**src/rtl/pulse_phase_scanner.sv**
```systemverilog
// Phase-select sequencer for the 320 MHz pulse generator: walks the enabled
// phases of a latched mask in ascending order, firing nPulse selects per phase.
`timescale 1ns/1ps

module pulse_phase_scanner #(
  parameter int NPULSE_W = 8,
  parameter int GAP_W    = 8
) (
  input  logic                  CLK40M,
  input  logic                  RSTn,
  input  logic                  start,
  input  logic                  abort,
  input  logic [7:0]            phaseMask,
  input  logic [NPULSE_W-1:0]   nPulse,
  input  logic [GAP_W-1:0]      gap,
  output logic [7:0]            s,
  output logic                  fire,
  output logic [2:0]            curPhase,
  output logic [NPULSE_W+2:0]   totalCnt,
  output logic                  busy,
  output logic                  done
);

  localparam logic [1:0] ST_IDLE = 2'd0;
  localparam logic [1:0] ST_FIRE = 2'd1;
  localparam logic [1:0] ST_GAP  = 2'd2;
  localparam logic [1:0] ST_DONE = 2'd3;

  logic [1:0]          state;
  logic [7:0]          mask_q;
  logic [NPULSE_W-1:0] npulse_q;
  logic [GAP_W-1:0]    gap_q;
  logic [GAP_W-1:0]    gap_cnt;
  logic [NPULSE_W-1:0] phase_cnt;

  logic [2:0]          first_phase;
  logic [2:0]          next_phase;
  logic                has_next;
  logic [NPULSE_W-1:0] phase_cnt_inc;
  logic                phase_complete;
  logic [2:0]          fire_phase;

  function automatic logic [7:0] onehot(input logic [2:0] p);
    return 8'h01 << p;
  endfunction

  // Lowest set bit of the incoming mask, and the next set bit of the latched
  // mask strictly above the current phase (descending loops keep the lowest).
  // NOTE: every always_comb output gets a default first so no latch is inferred.
  always_comb begin
    first_phase = 3'd0;
    for (int i = 7; i >= 0; i--) begin
      if (phaseMask[i]) first_phase = 3'(i);
    end
    next_phase = curPhase;
    has_next   = 1'b0;
    for (int i = 7; i >= 0; i--) begin
      if (mask_q[i] && (i > int'(curPhase))) begin
        next_phase = 3'(i);
        has_next   = 1'b1;
      end
    end
  end

  assign phase_cnt_inc  = phase_cnt + 1'b1;
  assign phase_complete = (phase_cnt_inc == npulse_q);
  assign fire_phase     = phase_complete ? next_phase : curPhase;

  // NOTE: sequential state uses non-blocking assignments so every register
  // samples pre-edge values, independent of statement order.
  always_ff @(posedge CLK40M) begin
    if (!RSTn) begin
      state     <= ST_IDLE;
      mask_q    <= '0;
      npulse_q  <= '0;
      gap_q     <= '0;
      gap_cnt   <= '0;
      phase_cnt <= '0;
      s         <= '0;
      fire      <= 1'b0;
      curPhase  <= '0;
      totalCnt  <= '0;
      busy      <= 1'b0;
      done      <= 1'b0;
    end else begin
      // Strobe-like outputs default low; branches raise them as needed.
      s    <= '0;
      fire <= 1'b0;
      busy <= 1'b0;
      done <= 1'b0;

      case (state)
        ST_IDLE: begin
          if (start && !abort) begin
            totalCnt <= '0;
            if (phaseMask != 8'h00) begin
              mask_q    <= phaseMask;
              npulse_q  <= (nPulse == '0) ? NPULSE_W'(1) : nPulse;
              gap_q     <= gap;
              phase_cnt <= '0;
              curPhase  <= first_phase;
              s         <= onehot(first_phase);
              fire      <= 1'b1;
              busy      <= 1'b1;
              state     <= ST_FIRE;
            end else begin
              done  <= 1'b1;
              state <= ST_DONE;
            end
          end
        end

        ST_FIRE: begin
          // The pulse of this cycle has been issued, so it counts even on abort.
          totalCnt <= totalCnt + 1'b1;
          if (abort) begin
            state <= ST_IDLE;
          end else if (phase_complete && !has_next) begin
            phase_cnt <= phase_cnt_inc;
            done      <= 1'b1;
            state     <= ST_DONE;
          end else begin
            if (phase_complete) begin
              curPhase  <= next_phase;
              phase_cnt <= '0;
            end else begin
              phase_cnt <= phase_cnt_inc;
            end
            busy <= 1'b1;
            if (gap_q != '0) begin
              gap_cnt <= gap_q;
              state   <= ST_GAP;
            end else begin
              s     <= onehot(fire_phase);
              fire  <= 1'b1;
              state <= ST_FIRE;
            end
          end
        end

        ST_GAP: begin
          if (abort) begin
            state <= ST_IDLE;
          end else if (gap_cnt <= GAP_W'(1)) begin
            s     <= onehot(curPhase);
            fire  <= 1'b1;
            busy  <= 1'b1;
            state <= ST_FIRE;
          end else begin
            gap_cnt <= gap_cnt - 1'b1;
            busy    <= 1'b1;
          end
        end

        ST_DONE: begin
          state <= ST_IDLE;
        end

        default: begin
          state <= ST_IDLE;
        end
      endcase
    end
  end

endmodule

```
**config.mk**
```make
export PLATFORM = asap7
export DESIGN_NAME = pulse_phase_scanner
export DESIGN_NICKNAME = d
export VERILOG_FILES = /design/src/rtl/pulse_phase_scanner.sv
export SDC_FILE = /design/constraint.sdc
export NUM_CORES = 1
export LEC_CHECK = 0
export BUFFER_PORTS_ARGS = -buffer_cell BUFx2_ASAP7_75t_R
export CAP_MARGIN = 15
export CORE_ASPECT_RATIO = 0.6
export CORE_MARGIN = 2.5
export CORE_UTILIZATION = 37
export CORNER = TC
export DETAILED_ROUTE_END_ITERATION = 10
export PLACE_DENSITY = 0.55
export SYNTH_ARGS = -nofsm -noshare
export SYNTH_HDL_FRONTEND = slang
export SYNTH_SLANG_ARGS = --single-unit
```
**constraint.sdc**
```tcl
# times in ps, capacitances in fF
create_clock -name CLK40M -period 500 [get_ports CLK40M]
set_input_delay 100 -clock CLK40M [delete_from_list [all_inputs] [get_ports CLK40M]]
set_output_delay 100 -clock CLK40M [all_outputs]
set_load 1 [all_outputs]
```
==> impl_metrics.toml, run 1 <==
[synthesis]
syn_nets = 505
synth-simple-area-share = 0.251
ys_seq_elements = 66
synth_cell_types = 35
synth_async_sr_flop_share = 0
synthAdderAreaFrac = 0
synth_area_per_cell_um2 = 0.121
syn_area_um2 = 57.6
synth-compound-area-share = 0.298
seq_area_frac_synth = 0.334
synth_xor_area_frac = 0.0364
synth-main-ff-cell = "DFFHQNx1"
synth_comb_area_leader = "compound AO/OA/AOI/OAI gates"
yosysWarnings = 1
synthCells = 477

[worst_setup_path]
critPathMaxFanout = 10
arrival_ps = 517
max_stage_delay_ps = 74
path_delay_family = "simple AND/OR/NAND/NOR gates"
r2r_start = "phase_cnt[3]"
critPathRequiredTime_ps = 558
r2r_cells = 8
crit_chain = "OR5x1, OR3x1, XNOR2x1, OR5x1, OR3x2, OA21x2, OA211x2, OA21x2"
rrSetupSlack_ps = 41
path_class = "flip-flop to flip-flop"
end_kind = "flip-flop"
r2r_end = "gap_cnt[4]"
start_kind = "flip-flop"
slowest_stage = "OR5x1"
path_buf_inv = 0

[detailed_routing]
wire_per_inst_um = 2.26
drt_wl_total_um = 1350
wl_m4_um = 141
drtAntennaViolNets = 0
m2Wirelength_um = 659
vias_per_cell = 7.50
route.detailed.drc = 0
num_vias = 4476
firstDrtPassIters = 4
dr.first_iter.drc_count = 161
route.m3.wl_um = 519

[clock_network]
cts_tree = "done"
clock-sinks = 66
ctsHtreeMaxLevel = 3
postCtsSetupBuffers = 0
clk_latency_ps = 63
ctsResizeCount = 0
ctsRootBufferMaster = "BUFx4"
clk_pin_slew_ps = 23
cts_buffers = 9
cts_buffer_depth = 2
holdBufCountCts = 0

[timing]
slew_violations = 0
worst_pin_slew_ps = 118
hold_viol_final = 0
fmax_mhz = 2180
fin_crit_ps = 459
slew_headroom = 0.632
rsz0062_at_grt = "false"
fin_crit_sh = 0.917
setup_tns_ps = 0
fin_worst_skew_ps = 4.64
final-setup-viol-count = 0

[global_route]
grt_pass1_wl_um = 2090
grt-ovfl-total = 0
grt_pass1_vias = 3912
grtUsageTotal = 0.0520
grt_max_degree = 29

[power]
ir_drop_mv = 1.90
power-per-cell-area_nw_per_um2 = 6200
totalPowerFinal_mw = 0.400
leakagePower_nw = 59.4

[run_status]
status = "complete, no violations"

[floorplanning]
fp.dieH_um = 14.7
core_um2 = 152
ios = 53
die_w_um = 21.1
start_util = 0.380
core.rowCount = 35
die_area_um2 = 310

[place]
dp_hpwl_um = 1030
portBuffers = 52
dp.cells = 582
gp_congestion = 0.570

[finish]
syn_to_final_growth_pct = 12.0
final_cells = 597
drive_gt1_frac = 0.349
antenna_cells = 0
nNetsFinal = 551

[min_path]
worstHoldStart = "gap[0]"
min_path_type = "input pin to flip-flop"
hold_depth = 2
hold_path_end = "gap_q[0]"

[job]
max_cap_violations = 0
## cell type report
| type | count | area [um^2] |
|---|---|---|
| clock buffers | 14 | 2.32 |
| clock inverters | 1 | 0.0729 |
| fillers | 774 | 87.0 |
| inverters | 61 | 2.67 |
| multi-input cells | 325 | 33.7 |
| flip-flops and latches | 66 | 19.2 |
| well taps | 70 | 2.04 |
| repair buffers | 60 | 4.49 |
## power by group
group          switching (mW)  total [mW]  internal, mW
sequential            0.00766       0.172         0.164
combinational          0.0412      0.0773        0.0360
clock                  0.0580       0.151        0.0930
total                   0.107       0.400         0.293
## how the worst max path moves through the flow
stage / endpoint / startpoint / depth (start not counted) / slack, ps
after global placement: gap_cnt[2] / phase_cnt[3] / 8 / 55
after CTS: gap_cnt[6] / phase_cnt[3] / 8 / 44
after detailed placement: gap_cnt[4] / phase_cnt[3] / 8 / 48
after global routing: gap_cnt[4] / phase_cnt[3] / 8 / 29
after floorplan: gap_cnt[2] / phase_cnt[1] / 12 / 76
final: gap_cnt[4] / phase_cnt[3] / 8 / 41
## placed cells by master, fill, tap and decap left out, types with 4 or more instances in the layout
cell type	synthesis	routed
AO32x1	12	12
AND2x2	20	20
DFFHQNx1	66	66
OA21x2	22	22
XOR2x2	4	4
INVx1	61	61
AND4x1	11	11
AO21x1	49	49
BUFx2	20	52
NOR2x1	20	20
OR3x1	17	17
BUFx3	3	8
OA211x2	39	39
OAI21x1	7	7
OR4x1	9	9
AND3x1	24	24
AND5x1	4	4
AOI21x1	12	12
BUFx4	0	9
XNOR2x2	8	8
NAND2x1	38	38
OR2x2	7	7
## cells by family after synthesis
family | count (synthesis)
buffers and inverters | 86
XOR/XNOR | 13
AO/OA/AOI/OAI | 155
AND/OR/NAND/NOR | 157
flip-flops | 66
## sequential cells by signal, indices dropped and copies added, names as in the netlist
register	cells
curPhase	3
fire	1
mask_q	7
npulse_q	8
gap_q	8
s	8
done	1
busy	1
state	2
totalCnt	11
phase_cnt	8
gap_cnt	8
## cells in the mapped netlist (9+ instances only)
master	instances	area [um^2]
OA21x2	22	2.25
AND4x1	11	1.12
AOI21x1	12	1.40
OR4x1	9	0.919
OR3x1	17	1.49
AO21x1	49	4.29
OA211x2	39	4.55
NAND2x1	38	3.32
AO32x1	12	1.40
INVx1	61	2.67
BUFx2	20	1.46
AND2x2	20	1.75
NOR2x1	20	1.75
DFFHQNx1	66	19.2
AND3x1	24	2.10
## stage by stage
| stage | area [um^2] | util | hold slack (ps) | setup slack [ps] |
|---|---|---|---|---|
| floorplan | 57.6 | - | 68.0 | 75.6 |
| global placement | 62.2 | 0.410 | 69.9 | 55.5 |
| detailed placement | 62.2 | 0.410 | 71.3 | 48.0 |
| CTS | 64.6 | 0.426 | 64.5 | 43.8 |
| global route | 64.6 | 0.426 | 61.3 | 29.2 |
| finish | 64.6 | 0.426 | 66.4 | 41.5 |
## layer usage
layer / track usage / share of wire / vias up
M6: 0 / 0 / 0
M4: 0.0237 / 0.10 / 26
M7: 0 / 0 / -
M5: 0.0119 / 0.023 / 0
M1: - / - / 1785
M3: 0.0796 / 0.38 / 257
M2: 0.140 / 0.49 / 2408
Note: power is estimated with default switching activity, not from simulation.
==> inputs of run 2 (changes only) <==
==> constraint.sdc (replaced) <==
# times in ps, capacitances in fF
create_clock -name CLK40M -period 490 [get_ports CLK40M]
set_input_delay 98 -clock CLK40M [delete_from_list [all_inputs] [get_ports CLK40M]]
set_output_delay 98 -clock CLK40M [all_outputs]
set_load 1 [all_outputs]
==> impl_metrics.toml, run 2 (synthesis results as in run 1) <==
[run_status]
status = "complete, no violations"

[floorplanning]
fp.dieH_um = 14.7
start_util = 0.380
die_w_um = 21.1
core_um2 = 152
core.rowCount = 35
die_area_um2 = 310
ios = 53

[timing]
slew_headroom = 0.650
fin_worst_skew_ps = 5.13
slew_violations = 0
fmax_mhz = 2250
worst_pin_slew_ps = 112
fin_crit_ps = 444
fin_crit_sh = 0.906
worst_slack_ps = 46.3
final-setup-viol-count = 0
hold_ws_ps = 63.0
setup_tns_ps = 0
rsz0062_at_grt = "false"
hold_viol_final = 0

[worst_setup_path]
crit_chain = "OR5x1, OR3x1, XNOR2x1, OR5x1, OR3x2, OA21x2, OA211x2, OA21x2"
max_stage_delay_ps = 78
r2r_end = "gap_cnt[6]"
slowest_stage = "DFFHQNx1"
critPathRequiredTime_ps = 550
critPathMaxFanout = 10
end_kind = "flip-flop"
rrSetupSlack_ps = 46
path_class = "flip-flop to flip-flop"
r2r_cells = 8
arrival_ps = 504
start_kind = "flip-flop"
crit_start = "phase_cnt[1]"
r2r_start = "phase_cnt[1]"

[finish]
largest_reg_flops = 11
n_fill_cell = 766
regMostFlops = "totalCnt"
antenna_cells = 0
nNetsFinal = 551
final_common_cell = "DFFHQNx1"
final_cell_mix = "DFFHQNx1, INVx1, BUFx2"
drive_gt1_frac = 0.350
syn_to_final_growth_pct = 11.1

[min_path]
worstHoldStart = "gap[2]"
min_path_type = "input pin to flip-flop"
hold_depth = 2
hold_path_end = "gap_q[2]"

[detailed_routing]
num_vias = 4480
dr.first_iter.drc_count = 214
firstDrtPassIters = 4
route.detailed.drc = 0
wire_per_inst_um = 2.26
m2Wirelength_um = 637
drtAntennaViolNets = 0
wl_m4_um = 156
route.m3.wl_um = 525
vias_per_cell = 7.49
highest_layer = "M5"
drt_wl_total_um = 1350

[place]
dp_slack_ps = 54.3
dp_hpwl_um = 1030
portBuffers = 52
gp_congestion = 0.571

[power]
ir_drop_mv = 1.81
leakagePower_nw = 58.4
power-per-cell-area_nw_per_um2 = 5910

[job]
max_cap_violations = 0

[clock_network]
cts_buffers = 9
cts_tree = "done"
clk_latency_ps = 65
postCtsSetupBuffers = 0
ctsHtreeMaxLevel = 3
cts_buffer_depth = 2
ctsResizeCount = 0
clk_pin_slew_ps = 25
ctsRootBufferMaster = "BUFx4"
holdBufCountCts = 0
clock-sinks = 66

[global_route]
grt_pass1_wl_um = 2100
grt-ovfl-total = 0
grt_max_degree = 29
grtUsageTotal = 0.0521
grt_pass1_vias = 4003
run 2: worst max-delay path: cells and delay by family, from the launching register on:
kind,cells,cell delay (ps)
and+or+nand+nor,4,220
AOI/OAI and AO/OA,3,115
xor gates and xnor gates,1,24
DFF,1,78
run 2: per-layer routing:
layer  track usage  vias to the layer above
M1               -                     1787
M2           0.135                     2402
M3          0.0816                      263
M4          0.0265                       28
M5          0.0124                        0
M6               0                        0
M7               0                        -
run 2: worst max path at each step:
stage / cells past startpoint / end / slack (ps)
floorplan: 12 / gap_cnt[2] / 66
global placement: 8 / gap_cnt[2] / 60
detailed placement: 8 / gap_cnt[6] / 54
CTS: 8 / gap_cnt[6] / 48
global route: 8 / gap_cnt[6] / 35
finish: 8 / gap_cnt[6] / 46
run 2: power breakdown:
part	switching, mW	leakage [nW]	internal, mW
registers	0.00817	14.6	0.168
logic	0.0416	41.5	0.0366
clock network	0.0643	2.34	0.0602
run 2: area by class of cell:
class	count	area, um^2	area share
inverters	61	2.67	0.0417
repair buffers	60	4.49	0.0701
multi-input cells	325	33.7	0.527
well taps	70	2.04	0.0319
clock inverters	5	0.423	0.00660
flip-flops and latches	66	19.2	0.301
clock buffers	11	1.43	0.0223
run 2: metrics by stage:
| stage | std cells | power [mW] | area [um^2] | utilization |
|---|---|---|---|---|
| after floorplan | 477 | 0.247 | 57.6 | - |
| after global placement | 582 | 0.260 | 62.2 | 0.410 |
| after detailed placement | 582 | 0.260 | 62.2 | 0.410 |
| after CTS | 598 | 0.381 | 64.0 | 0.422 |
| after global routing | 598 | 0.391 | 64.0 | 0.422 |
| final | 598 | 0.379 | 64.0 | 0.422 |
==> inputs of run 3 (changes only) <==
--- a/config.mk
+++ b/config.mk
@@ -7,12 +7,15 @@
 export LEC_CHECK = 0
 export BUFFER_PORTS_ARGS = -buffer_cell BUFx2_ASAP7_75t_R
 export CAP_MARGIN = 15
+export CELL_PAD_IN_SITES_DETAIL_PLACEMENT = 1
+export CELL_PAD_IN_SITES_GLOBAL_PLACEMENT = 1
 export CORE_ASPECT_RATIO = 0.6
 export CORE_MARGIN = 2.5
 export CORE_UTILIZATION = 37
 export CORNER = TC
 export DETAILED_ROUTE_END_ITERATION = 10
-export PLACE_DENSITY = 0.55
+export PLACE_DENSITY = 0.66
 export SYNTH_ARGS = -nofsm -noshare
 export SYNTH_HDL_FRONTEND = slang
 export SYNTH_SLANG_ARGS = --single-unit
+export TNS_END_PERCENT = 1
==> impl_metrics.toml, run 3 (synthesis results as in run 1) <==
[clock_network]
holdBufCountCts = 0
ctsRootBufferMaster = "BUFx4"
ctsResizeCount = 0
cts_buffers = 9
clk_latency_ps = 64
clock-sinks = 66
postCtsSetupBuffers = 0
clk_pin_slew_ps = 24
ctsHtreeMaxLevel = 3
cts_tree = "done"
cts_buffer_depth = 2

[finish]
largest_reg_flops = 11
final_common_cell = "DFFHQNx1"
antenna_cells = 0
final_cell_mix = "DFFHQNx1, INVx1, BUFx2"
n_fill_cell = 995
regMostFlops = "totalCnt"
syn_to_final_growth_pct = 11.6
drive_gt1_frac = 0.349
nNetsFinal = 550

[floorplanning]
die_w_um = 21.1
die_area_um2 = 310
core_um2 = 152
start_util = 0.380
core.rowCount = 35
fp.dieH_um = 14.7
ios = 53

[worst_setup_path]
critPathMaxFanout = 10
arrival_ps = 502
crit_start = "phase_cnt[1]"
r2r_start = "phase_cnt[1]"
path_buf_inv = 0
start_kind = "flip-flop"
max_stage_delay_ps = 79
slowest_stage = "DFFHQNx1"
path_class = "flip-flop to flip-flop"
crit_chain = "OR5x1, OR3x1, XNOR2x1, OR5x1, OR3x2, OA21x2, OA211x2, OA21x2"
path_delay_family = "simple AND/OR/NAND/NOR gates"
end_kind = "flip-flop"
critPathRequiredTime_ps = 549

[place]
gp_congestion = 0.573
dp_hpwl_um = 1100
dp_slack_ps = 55.8
portBuffers = 52

[timing]
fmax_mhz = 2260
fin_crit_ps = 442
setup_tns_ps = 0
final-setup-viol-count = 0
slew_violations = 0
worst_pin_slew_ps = 116
slew_headroom = 0.637
rsz0062_at_grt = "false"
hold_viol_final = 0
hold_ws_ps = 63.6
fin_worst_skew_ps = 4.60
worst_slack_ps = 47.8
fin_crit_sh = 0.902

[global_route]
grt_max_degree = 33
grt-ovfl-total = 0
grtUsageTotal = 0.0551
grt_pass1_vias = 4024
grt_pass1_wl_um = 2200

[detailed_routing]
vias_per_cell = 7.57
drt_wl_total_um = 1430
num_vias = 4519
dr.first_iter.drc_count = 155
route.detailed.drc = 0
wire_per_inst_um = 2.40
drtAntennaViolNets = 0
firstDrtPassIters = 4

[run_status]
status = "complete, no violations"

[power]
totalPowerFinal_mw = 0.401
leakagePower_nw = 58.9
ir_drop_mv = 2.38
power-per-cell-area_nw_per_um2 = 6230

[min_path]
worstHoldStart = "gap[4]"
min_path_type = "input pin to flip-flop"

[job]
max_cap_violations = 0
## run 3: per-layer routing
layer / wire length, um / track usage / vias up / share of wire
M1: - / - / 1785 / -
M2: 695 / 0.144 / 2462 / 0.48
M3: 572 / 0.0885 / 239 / 0.40
M4: 132 / 0.0241 / 33 / 0.092
M5: 33 / 0.0127 / 0 / 0.023
M6: 0 / 0 / 0 / 0
M7: 0 / 0 / - / 0
## run 3: layout make-up
class	count	area, um^2	share of cell area
clock buffers	12	1.91	0.0297
inverters	61	2.67	0.0415
flip-flops and latches	66	19.2	0.299
well taps	70	2.04	0.0317
clock inverters	4	0.321	0.00499
multi-input cells	325	33.7	0.524
repair buffers	59	4.40	0.0685
## run 3: final timing paths
check | endpoint | slack [ps] | cells past startpoint
max | gap_cnt[6] | 48 | 8
min reg2reg | totalCnt[9] | 71 | 2
max reg2reg | gap_cnt[6] | 48 | 8
min | gap_q[4] | 64 | 2
## run 3: power breakdown
part,total [mW],internal (mW),switching [mW]
clock network,0.146,0.0809,0.0653
logic,0.0780,0.0366,0.0414
registers,0.176,0.168,0.00871
total,0.401,0.285,0.115
## run 3: stage by stage
stage	util	std cells	cell area, um^2
4_1_cts	0.424	597	64.3
6_report	0.424	597	64.3
3_5_place_dp	0.410	581	62.1
5_1_grt	0.424	597	64.3
3_3_place_gp	0.410	581	62.1
2_1_floorplan	-	477	57.6
